$ cat src/rtl/mult_div_unit_pkg.sv
// Shared definitions for the iterative multiply/divide unit: op encodings,
// FSM states, iteration count and the small sign/magnitude helpers.
package mdu_pkg;

  localparam int MDU_XLEN  = 32;
  localparam int MDU_ITERS = 32;

  typedef enum logic [1:0] {
    MDU_MULT  = 2'b00,
    MDU_MULTU = 2'b01,
    MDU_DIV   = 2'b10,
    MDU_DIVU  = 2'b11
  } mdu_op_t;

  typedef enum logic [1:0] {
    IDLE = 2'd0,
    CALC = 2'd1,
    FIX  = 2'd2
  } state_e;

  // MULT and DIV (bit 0 clear) treat their operands as two's complement.
  function automatic logic is_signed_op(mdu_op_t op);
    return ~op[0];
  endfunction

  function automatic logic [MDU_XLEN-1:0] neg32(logic [MDU_XLEN-1:0] v);
    return ~v + 1'b1;
  endfunction

  function automatic logic [2*MDU_XLEN-1:0] neg64(logic [2*MDU_XLEN-1:0] v);
    return ~v + 1'b1;
  endfunction

  function automatic logic [MDU_XLEN-1:0] magnitude(logic [MDU_XLEN-1:0] v, logic sgn_op);
    return (sgn_op && v[MDU_XLEN-1]) ? neg32(v) : v;
  endfunction

endpackage

$ cat src/rtl/mult_div_unit_if.sv
// Operand, HI/LO write and result signals between the control/register-file
// side (master) and the multiply/divide unit (slave).
interface mult_div_unit_if
  import mdu_pkg::*;
#(
  parameter int WIDTH = MDU_XLEN
);
  logic             start;
  mdu_op_t          op;
  logic [WIDTH-1:0] rs_val;
  logic [WIDTH-1:0] rt_val;
  logic             hi_we;
  logic             lo_we;
  logic [WIDTH-1:0] wd;
  logic             busy;
  logic             done;
  logic [WIDTH-1:0] hi;
  logic [WIDTH-1:0] lo;

  modport master (
    output start, op, rs_val, rt_val, hi_we, lo_we, wd,
    input  busy, done, hi, lo
  );

  modport slave (
    input  start, op, rs_val, rt_val, hi_we, lo_we, wd,
    output busy, done, hi, lo
  );
endinterface

$ cat src/rtl/mult_div_unit.sv
// Iterative MIPS multiply/divide unit owning HI/LO: 32 shift-add or restoring
// divide steps on operand magnitudes, then a sign fix-up cycle.
module mult_div_unit
  import mdu_pkg::*;
#(
  parameter int WIDTH = MDU_XLEN
) (
  input  logic            clk,
  input  logic            rst,
  mult_div_unit_if.slave  bus
);

  state_e             state, state_nxt;
  mdu_op_t            op_q;
  logic [WIDTH-1:0]   a_orig, a_mag, b_mag;
  logic               res_neg, rem_neg;
  logic [2*WIDTH-1:0] acc, acc_nxt;
  logic [4:0]         cnt;
  logic [WIDTH-1:0]   hi_q, lo_q, res_hi, res_lo;
  logic               done_q, busy;
  logic               is_div, sgn_op;
  logic [WIDTH:0]     mul_sum, div_shift, div_diff;
  logic [2*WIDTH-1:0] prod;

  assign is_div = (op_q == MDU_DIV) || (op_q == MDU_DIVU);
  assign sgn_op = is_signed_op(bus.op);

  // State register.
  always_ff @(posedge clk or posedge rst) begin
    // NOTE: non-blocking assignments keep every register sampling pre-edge values.
    if (rst) state <= IDLE;
    else     state <= state_nxt;
  end

  // Next-state logic.
  always_comb begin
    // NOTE: defaulting every comb output first prevents latch inference.
    state_nxt = state;
    case (state)
      IDLE:    if (bus.start) state_nxt = CALC;
      CALC:    if (cnt == 5'(MDU_ITERS - 1)) state_nxt = FIX;
      FIX:     state_nxt = IDLE;
      default: state_nxt = IDLE;
    endcase
  end

  // Output logic.
  always_comb begin
    busy = (state != IDLE);
  end

  // One iteration: multiply adds into the upper half and shifts right; divide
  // shifts the next dividend bit into the remainder and trial-subtracts.
  always_comb begin
    mul_sum   = {1'b0, acc[2*WIDTH-1:WIDTH]} + (b_mag[0] ? {1'b0, a_mag} : '0);
    div_shift = {acc[2*WIDTH-1:WIDTH], a_mag[5'd31 - cnt]};
    div_diff  = div_shift - {1'b0, b_mag};
    if (!is_div)
      acc_nxt = {mul_sum, acc[WIDTH-1:1]};
    else if (div_diff[WIDTH])
      acc_nxt = {div_shift[WIDTH-1:0], acc[WIDTH-2:0], 1'b0};
    else
      acc_nxt = {div_diff[WIDTH-1:0], acc[WIDTH-2:0], 1'b1};
  end

  // Sign fix-up; divide by zero reports the dividend and an all-ones quotient.
  always_comb begin
    prod   = res_neg ? neg64(acc) : acc;
    res_hi = prod[2*WIDTH-1:WIDTH];
    res_lo = prod[WIDTH-1:0];
    if (is_div) begin
      if (b_mag == '0) begin
        res_hi = a_orig;
        res_lo = '1;
      end else begin
        res_hi = rem_neg ? neg32(acc[2*WIDTH-1:WIDTH]) : acc[2*WIDTH-1:WIDTH];
        res_lo = res_neg ? neg32(acc[WIDTH-1:0]) : acc[WIDTH-1:0];
      end
    end
  end

  always_ff @(posedge clk or posedge rst) begin
    if (rst) begin
      op_q    <= MDU_MULT;
      a_orig  <= '0;
      a_mag   <= '0;
      b_mag   <= '0;
      res_neg <= 1'b0;
      rem_neg <= 1'b0;
      acc     <= '0;
      cnt     <= '0;
      hi_q    <= '0;
      lo_q    <= '0;
      done_q  <= 1'b0;
    end else begin
      done_q <= (state == FIX);
      case (state)
        IDLE: begin
          if (bus.start) begin
            op_q    <= bus.op;
            a_orig  <= bus.rs_val;
            a_mag   <= magnitude(bus.rs_val, sgn_op);
            b_mag   <= magnitude(bus.rt_val, sgn_op);
            res_neg <= sgn_op & (bus.rs_val[WIDTH-1] ^ bus.rt_val[WIDTH-1]);
            rem_neg <= sgn_op & bus.rs_val[WIDTH-1];
            acc     <= '0;
            cnt     <= '0;
          end
          if (bus.hi_we) hi_q <= bus.wd;
          if (bus.lo_we) lo_q <= bus.wd;
        end
        CALC: begin
          acc <= acc_nxt;
          cnt <= cnt + 5'd1;
          if (!is_div) b_mag <= b_mag >> 1;
        end
        FIX: begin
          hi_q <= res_hi;
          lo_q <= res_lo;
        end
        default: ;
      endcase
    end
  end

  assign bus.busy = busy;
  assign bus.done = done_q;
  assign bus.hi   = hi_q;
  assign bus.lo   = lo_q;

endmodule

$ cat src/flat_wrapper.sv
// flat-port wrapper written by rule: the top's interface ports become plain ports
module mult_div_unit_flat import mdu_pkg::*;
#(
  parameter int WIDTH = MDU_XLEN
)
  (clk, rst, bus_start, bus_op, bus_rs_val, bus_rt_val, bus_hi_we, bus_lo_we, bus_wd, bus_busy, bus_done, bus_hi, bus_lo);
  mult_div_unit_if #(.WIDTH(WIDTH)) bus_i ();
  input  logic clk;
  input  logic rst;
  input wire logic [$bits(bus_i.start)-1:0] bus_start;
  input wire logic [$bits(bus_i.op)-1:0] bus_op;
  input wire logic [$bits(bus_i.rs_val)-1:0] bus_rs_val;
  input wire logic [$bits(bus_i.rt_val)-1:0] bus_rt_val;
  input wire logic [$bits(bus_i.hi_we)-1:0] bus_hi_we;
  input wire logic [$bits(bus_i.lo_we)-1:0] bus_lo_we;
  input wire logic [$bits(bus_i.wd)-1:0] bus_wd;
  output wire logic [$bits(bus_i.busy)-1:0] bus_busy;
  output wire logic [$bits(bus_i.done)-1:0] bus_done;
  output wire logic [$bits(bus_i.hi)-1:0] bus_hi;
  output wire logic [$bits(bus_i.lo)-1:0] bus_lo;
  assign bus_i.start = bus_start;
  assign bus_i.op = bus_op;
  assign bus_i.rs_val = bus_rs_val;
  assign bus_i.rt_val = bus_rt_val;
  assign bus_i.hi_we = bus_hi_we;
  assign bus_i.lo_we = bus_lo_we;
  assign bus_i.wd = bus_wd;
  assign bus_busy = bus_i.busy;
  assign bus_done = bus_i.done;
  assign bus_hi = bus_i.hi;
  assign bus_lo = bus_i.lo;
  mult_div_unit #(.WIDTH(WIDTH)) u_core (.clk(clk), .rst(rst), .bus(bus_i));
endmodule
$ cat config.mk
export PLATFORM = asap7
export DESIGN_NAME = mult_div_unit_flat
export DESIGN_NICKNAME = d
export VERILOG_FILES = /design/src/rtl/mult_div_unit_pkg.sv /design/src/rtl/mult_div_unit_if.sv /design/src/rtl/mult_div_unit.sv /design/src/flat_wrapper.sv
export SDC_FILE = /design/constraint.sdc
export NUM_CORES = 1
export LEC_CHECK = 0
export BUFFER_PORTS_ARGS = -buffer_cell BUFx2_ASAP7_75t_R
export CAP_MARGIN = 20
export CORE_AREA = 1 1 28.2 39.3
export CORNER = TC
export CTS_CLUSTER_DIAMETER = 25
export DETAILED_ROUTE_END_ITERATION = 8
export DIE_AREA = 0 0 29.2 40.3
export HOLD_SLACK_MARGIN = 10.0
export SKIP_LAST_GASP = 1
export SYNTH_ARGS = -nofsm -noshare
export SYNTH_HDL_FRONTEND = slang
export SYNTH_SLANG_ARGS = --single-unit
export TNS_END_PERCENT = 5
$ cat constraint.sdc
# times in ps, capacitances in fF
create_clock -name clk -period 1967 [get_ports clk]
set_input_delay 295.05 -clock clk [delete_from_list [all_inputs] [get_ports clk]]
set_output_delay 295.05 -clock clk [all_outputs]
set_load 5 [all_outputs]
==> results of run 1 <==
## how the worst max path moves through the flow
stage | slack, ps | from | endpoint | depth (start not counted)
4_1_cts | 1139 | u_core.cnt[0]$_DFFE_PP0P_ | u_core.acc[57]$_DFFE_PP0P_ | 18
3_5_place_dp | 1134 | bus_rt_val[3] | u_core.b_mag[30]$_DFFE_PP0P_ | 13
6_report | 1125 | u_core.cnt[0]$_DFFE_PP0P_ | u_core.acc[57]$_DFFE_PP0P_ | 18
5_1_grt | 1099 | u_core.cnt[0]$_DFFE_PP0P_ | u_core.acc[57]$_DFFE_PP0P_ | 18
3_3_place_gp | 1134 | bus_rt_val[3] | u_core.b_mag[30]$_DFFE_PP0P_ | 13
2_1_floorplan | 1028 | rst | u_core.a_mag[0]$_DFFE_PP0P_ | 1
## layout make-up
cell class / instances / area, um2 / share of cell area [%]
Clock buffer: 18 / 4.86 / 1.45
Clock inverter: 8 / 1.85 / 0.551
Inverter: 186 / 8.19 / 2.44
Multi-Input combinational cell: 1806 / 197 / 58.8
Sequential cell: 234 / 88.7 / 26.4
Tap cell: 353 / 10.3 / 3.07
Tie cell: 234 / 10.2 / 3.05
Timing Repair Buffer: 190 / 14.3 / 4.26
## worst register-to-register path: cells and delay by family (launching register included)
family                     cells  stage delay (ps)
AOI/OAI and AO/OA             11              367
xor gates and xnor gates       1               36
adders and majority gates      1               44
buffers and inverters          3              158
DFF                            1              137
and+or+nand+nor                2               93
## metrics by stage
step                      std cells  worst slack [ps]  power, mW
after floorplan                2652              1028       1.34
after global placement         3003              1134       1.46
after detailed placement       3003              1134       1.47
after CTS                      3029              1139       1.58
after global routing           3029              1099       1.64
final                          3029              1125       1.58
## metal layers
layer	up-vias	global-route usage [%]	wire, um
M1	8736	-	-
M2	13900	20.5	3420
M3	1351	18.8	4570
M4	118	1.34	707
M5	0	1.84	248
M6	0	0	0
M7	-	0	0
## where the power goes
group	internal [mW]	switching, mW
logic	0.591	0.497
clock network	0.0554	0.0573
registers	0.247	0.137
## cell usage in the layout (no fill, tap or decap), drive strengths merged, types with 68 or more instances in the layout
master / netlist / final
AND2: 133 / 133
AO21: 278 / 278
INV: 186 / 190
NOR2: 84 / 84
OA21: 145 / 145
NAND2: 175 / 175
DFFASRHQN: 234 / 234
TIEHI: 1 / 234
AND3: 113 / 113
XNOR2: 183 / 183
OR3: 103 / 103
BUF: 192 / 208
OR2: 68 / 68
OA211: 101 / 101
## sequential cells by signal (all words and copies together), names as in the netlist, 2 cells and up
| register | cells |
|---|---|
| u_core.acc | 64 |
| u_core.a_mag | 32 |
| u_core.b_mag | 32 |
| u_core.bus.hi | 32 |
| u_core.bus.lo | 32 |
| u_core.a_orig | 31 |
| u_core.cnt | 5 |
| u_core.state | 2 |
## cell families after synthesis
family          Yosys count  share of synthesized area [%]
buf+inv                 378                           7.18
simple gates            762                           22.2
flops                   234                           28.8
fa+ha+maj                38                           1.66
xor+xnor                231                           12.0
compound gates          775                           28.1
other cells               1                         0.0142
==> implementation parameters, run 1 <==
Parameter                              Value

Status
  Run status ... completed

Drt
  Final wirelength ... 8.94 mm
  Via-per-instance ratio ... 7.96
  Starting DRC count in detailed routing ... 627
  Via count ... 24100
  Iteration count of the initial detailed-routing pass ... 4
  Final routed wire length divided by cell count ... 2.95 um
  Drt drc ... 0
  Antenna viol nets, final ... 0

Min path
  Critical hold path startpoint ... u_core.bus.hi[0]$_DFFE_PP0P_
  Endpoint with the worst hold slack ... u_core.bus.hi[0]$_DFFE_PP0P_
  Worst hold path type ... flop to flop
  Depth of the worst hold-timing path ... 1

CTS
  Number of hold buffers added after cts ... 0
  Root cell of the clock tree ... BUFx8_ASAP7_75t_R
  Maximum number of buffers from clock root to sink ... 3
  Clock transition at the registers of the reported paths ... 19 ps
  H-tree level count ... 1
  TritonCTS clock tree ... built
  Post-CTS Resized ... 0
  Post-CTS Setup Bufs ... 0
  Clk sink count ... 234
  Clock buffers created by TritonCTS ... 15
  Clock latency at the later pin of the worst-skew pair ... 90 ps

STA
  Final Max Slew Viols ... 0
  Shortest clock period the worst path allows after layout ... 842 ps
  Hold Vio Cnt, Final ... 0
  Setup Viol. Count Final ... 0
  Ratio of final minimum period to clock period ... 42.8%
  Slew at the pin closest to its max-slew limit ... 247 ps
  Headroom to the max-slew limit ... 22.9%
  Final setup TNS ... 0 ps
  Unrepaired setup endpoints after global routing ... false
  F_max ... 1190 MHz
  Worst hold margin ... 57.0 ps
  Clock Skew ... 10.2 ps

Worst setup path
  Chain of cells forming the critical path ... INVx1 -> AO21x1 -> AOI221x1 -> AO21x1 -> OA33x2 -> FAx1 -> INVx1 -> OA211x2 -> OA31x2 -> OA211x2 -> AO221x1 -> AND3x1 -> AO21x1 -> AOI211x1 -> BUFx3 -> AND5x1 -> XNOR2x2 -> AO222x2
  Worst-path cell with the longest stage delay ... DFFASRHQNx1_ASAP7_75t_R
  Crit path launch type ... flop
  Reg-to-reg slack, setup ... 1125 ps
  Cells on worst reg2reg path ... 18
  Delay-heaviest family, CP ... compound AO/OA/AOI/OAI gates
  Crit. End Element ... flop
  Launch point of the worst reg-to-reg path ... u_core.cnt[0]$_DFFE_PP0P_
  Worst Path Buf+Inv ... 3
  Worst path arrival time ... 923 ps
  Cell repeated most along the worst path ... AO21x1_ASAP7_75t_R
  Endpoint of the most critical register-to-register path ... u_core.acc[57]$_DFFE_PP0P_
  Stage delay of the slowest cell on the critical path ... 137 ps
  Maximum fanout along the worst path ... 34
  Data required time of the critical path ... 2048 ps
  Critical path class ... flop to flop

Synthesis
  Average footprint of a synthesized cell ... 0.127 um2
  Ranking of synthesized cells by area ... DFFASRHQNx1_ASAP7_75t_R 29%, XNOR2x2_ASAP7_75t_R 9.5%, AO21x1_ASAP7_75t_R 7.9%
  #FFs+latches synth ... 234
  Commonest cells in the synthesized netlist ... 278 x AO21x1_ASAP7_75t_R, 234 x DFFASRHQNx1_ASAP7_75t_R, 191 x BUFx2_ASAP7_75t_R, 186 x INVx1_ASAP7_75t_R, 183 x XNOR2x2_ASAP7_75t_R
  Count leader, synth ... AO21x1_ASAP7_75t_R
  Async set-reset flop share out of synthesis ... 100%
  Sequential-to-total area share from yosys stat ... 28.8%
  Number of cells produced by synthesis ... 2419
  Commonest register cell after synthesis ... DFFASRHQNx1_ASAP7_75t_R
  Count of distinct cell types in the synthesized netlist ... 39
  Yosys warnings ... 1
  Post-synthesis cell type with the largest combined area ... DFFASRHQNx1_ASAP7_75t_R
  Post-synthesis cell area ... 308 um2
  Top cell type's share of synthesized area ... 28.8%

Global routing
  Largest net degree at the start of global routing ... 101
  Aggregate global-route resource usage ... 8.79%
  Leftover overflow at the end of global routing ... 0
  First-pass GRT wire length ... 12.9 mm
  Number of global-route vias before repair ... 20700

Layout
  Post-layout net count ... 2772
  Count of inserted antenna diode cells ... 0
  Fraction of the core area covered by cells at the end of the flow ... 32.5%
  Share of final-layout standard cells stronger than drive strength 1 ... 36.0%
  Layout filler cell count ... 5002
  Area added between synthesis and finish ... 8.93%
  Finished Cell Area ... 336 um2

Pwr
  Worst VDD drop ... 1.80 mV
  PwrDens ... 4720 mW/mm2
  Total leakage power ... 232 nW

Placed design
  Placed wire-length estimate ... 6.82 mm
  Placed standard-cell area ... 329 um2
  Final GP Congestion ... 0.588
  Count of input and output buffers ... 168

Die
  Die boundary width ... 29.2 um
  Starting density of the core ... 29.8%
  Total core area ... 0.00103 mm2
  Die Y-Extent ... 40.3 um
  Area of the die ... 0.00118 mm2
  Number of cell rows ... 141
  Top-level port count ... 169

Run
  # Max-Cap Violations ... 0
Note: power is estimated with default switching activity, not from simulation.
==> inputs of run 2 (changes only) <==
- clock period: 1967 -> 700 ps (I/O delays scaled with it)
==> implementation parameters, run 2 (synthesis results as in run 1) <==
Parameter                              Value

Drt
  Final wirelength ... 9.19 mm (was 8.94 mm)
  Starting DRC count in detailed routing ... 499 (was 627)
  Via count ... 24500 (was 24100)
  Drt drc ... 0 (unchanged)
  Iteration count of the initial detailed-routing pass ... 4 (unchanged)
  Via-per-instance ratio ... 7.96 (about the same)
  Antenna viol nets, final ... 0 (unchanged)
  Final routed wire length divided by cell count ... 2.99 um (was 2.95 um)

Die
  Die boundary width ... 29.2 um (unchanged)
  Top-level port count ... 169 (unchanged)
  Total core area ... 0.00103 mm2 (unchanged)
  Area of the die ... 0.00118 mm2 (unchanged)
  Number of cell rows ... 141 (unchanged)
  Die Y-Extent ... 40.3 um (unchanged)
  Starting density of the core ... 29.8% (unchanged)

Global routing
  Layer carrying the most global-route usage ... M2 (unchanged)
  Aggregate global-route resource usage ... 8.96% (was 8.79%)
  Global Route M2 Usage ... 20.4% (was 20.5%)
  Number of global-route vias before repair ... 21000 (was 20700)
  Leftover overflow at the end of global routing ... 0 (unchanged)
  M3 global-route usage ... 19.9% (was 18.8%)
  GR Layer Usage M4 ... 1.38% (was 1.34%)
  First-pass GRT wire length ... 13.1 mm (was 12.9 mm)
  Largest net degree at the start of global routing ... 90 (was 101)

Worst setup path
  Maximum fanout along the worst path ... 16 (was 34)
  Crit path launch type ... flop (unchanged)
  Critical path class ... flop to flop (unchanged)
  Data required time of the critical path ... 782 ps (was 2048 ps)
  Crit. End Element ... flop (unchanged)
  Worst path arrival time ... 772 ps (was 923 ps)

STA
  Hold Vio Cnt, Final ... 0 (unchanged)
  Slew at the pin closest to its max-slew limit ... 255 ps (was 247 ps)
  Headroom to the max-slew limit ... 20.3% (was 22.9%)
  Shortest clock period the worst path allows after layout ... 690 ps (was 842 ps)
  F_max ... 1450 MHz (was 1190 MHz)
  Ratio of final minimum period to clock period ... 98.6% (was 42.8%)
  Unrepaired setup endpoints after global routing ... true (was false)
  Setup Viol. Count Final ... 0 (unchanged)
  Final Max Slew Viols ... 0 (unchanged)
  Clock Skew ... 11.0 ps (was 10.2 ps)
  Final setup TNS ... 0 ps (unchanged)

Layout
  Most flops, register ... u_core.acc (unchanged)
  Count of inserted antenna diode cells ... 0 (unchanged)
  Post-layout net count ... 2822 (was 2772)
  Area added between synthesis and finish ... 10.3% (was 8.93%)
  Most common library cell in the layout ignoring fill and taps ... AO21x1_ASAP7_75t_R (unchanged)
  Fraction of the core area covered by cells at the end of the flow ... 32.9% (was 32.5%)
  Share of final-layout standard cells stronger than drive strength 1 ... 37.2% (was 36.0%)
  Flip-flop count of the largest register after layout ... 64 (unchanged)
  Top library cells by usage in the layout, fill and taps aside ... 277 x AO21x1_ASAP7_75t_R, 234 x DFFASRHQNx1_ASAP7_75t_R, 234 x TIEHIx1_ASAP7_75t_R (was 278 x AO21x1_ASAP7_75t_R, 234 x DFFASRHQNx1_ASAP7_75t_R, 234 x TIEHIx1_ASAP7_75t_R)

Pwr
  Total leakage power ... 238 nW (was 232 nW)
  PwrDens ... 13300 mW/mm2 (was 4720 mW/mm2)
  Worst VDD drop ... 5.13 mV (was 1.80 mV)

CTS
  Clock latency at the later pin of the worst-skew pair ... 91 ps (was 90 ps)
  Maximum number of buffers from clock root to sink ... 3 (unchanged)
  Clock buffers created by TritonCTS ... 15 (unchanged)
  TritonCTS clock tree ... built (unchanged)
  Number of hold buffers added after cts ... 0 (unchanged)
  H-tree level count ... 1 (unchanged)
  Root cell of the clock tree ... BUFx8_ASAP7_75t_R (unchanged)
  Clk sink count ... 234 (unchanged)
  Clock transition at the registers of the reported paths ... 18 ps (was 19 ps)

Placed design
  Final GP Congestion ... 0.606 (was 0.588)
  Count of input and output buffers ... 168 (unchanged)
  Placed wire-length estimate ... 7.02 mm (was 6.82 mm)

Run
  # Max-Cap Violations ... 0 (unchanged)

Min path
  Worst hold path type ... input port to async pin (was flop to flop)

Status
  Run status ... completed (unchanged)
## run 2: cell count changes in the layout (fill, tap and decap cells not counted), moves of 2 or more
cell | before | now
CKINVDCx6p67_ASAP7_75t_R | 3 | 1
BUFx3_ASAP7_75t_R | 21 | 61
INVx6_ASAP7_75t_R | 0 | 2
INVx3_ASAP7_75t_R | 1 | 3
BUFx10_ASAP7_75t_R | 3 | 1
BUFx2_ASAP7_75t_R | 169 | 171
INVx4_ASAP7_75t_R | 2 | 0
BUFx6f_ASAP7_75t_R | 0 | 9
## run 2: layout make-up
type	instances	area, um2
clock buffer	18	4.69
timing repair buffer	240	19.2
tie	234	10.2
multi-input combinational	1806	197
fill	5003	694
tap	353	10.3
sequential	234	88.7
inverter	186	8.22
clock inverter	7	1.18
## run 2: worst paths after layout
kind | end | cells after the start | start | slack, ps
worst min register to register | u_core.bus.hi[23]$_DFFE_PP0P_ | 1 | u_core.bus.hi[23]$_DFFE_PP0P_ | 58
worst max-delay path | u_core.acc[52]$_DFFE_PP0P_ | 20 | u_core.cnt[0]$_DFFE_PP0P_ | 10
worst min-delay path | u_core.a_orig[7]$_DFFE_PP0P_ | 2 | rst | 32
max in group asynchronous | u_core.bus.lo[2]$_DFFE_PP0P_ | 3 | rst | 474
min in group clk | u_core.a_orig[13]$_DFFE_PP0P_ | 2 | bus_rs_val[13] | 42
worst max register to register | u_core.acc[52]$_DFFE_PP0P_ | 20 | u_core.cnt[0]$_DFFE_PP0P_ | 10
## run 2: per-layer routing
layer | up-vias | share of wire [%] | wire (um)
M7 | - | 0 | 0
M6 | 0 | 0 | 0
M5 | 2 | 2.1 | 193
M4 | 97 | 8.2 | 750
M3 | 1441 | 53 | 4840
M2 | 14100 | 37 | 3410
M1 | 8835 | - | -
## run 2: stage by stage
step	hold WS (ps)	total power [mW]	setup slack, ps	instances	instance area, um2
after floorplan	56.0	3.75	-18.7	2652	318
after global placement	58.0	4.18	9.74	3049	334
after detailed placement	58.7	4.19	10.7	3049	334
after CTS	35.2	4.49	7.85	3074	339
after global routing	27.4	4.68	-7.93	3078	340
final	31.9	4.54	9.72	3078	340
## run 2: what timing repair did
action | in CTS | in global routing
endpoints found under the setup margin | 0 | 11
gates resized for setup | 0 | 5
setup buffers | 0 | 2
## run 2: critical path, stage by stage, from the launching register on
cell and delay (ps):
DFFASRHQNx1_ASAP7_75t_R 67, BUFx6f_ASAP7_75t_R 30, NAND2x1_ASAP7_75t_R 11, OA211x2_ASAP7_75t_R 35, OR3x1_ASAP7_75t_R 29, AO21x1_ASAP7_75t_R 24, OA33x2_ASAP7_75t_R 50, FAx1_ASAP7_75t_R 42
INVx1_ASAP7_75t_R 15, OA211x2_ASAP7_75t_R 42, OA31x2_ASAP7_75t_R 27, OA211x2_ASAP7_75t_R 36, AO221x1_ASAP7_75t_R 31, AND3x2_ASAP7_75t_R 25, AO21x2_ASAP7_75t_R 33, AOI211x1_ASAP7_75t_R 20
BUFx3_ASAP7_75t_R 27, BUFx3_ASAP7_75t_R 32, AND2x2_ASAP7_75t_R 25, XNOR2x2_ASAP7_75t_R 33, AO222x2_ASAP7_75t_R 41
## run 2: power breakdown
part	switching (mW)	internal, mW	total, mW
sequential	0.316	0.694	1.01
combinational	1.50	1.72	3.22
clock	0.157	0.147	0.304
total	1.97	2.56	4.54
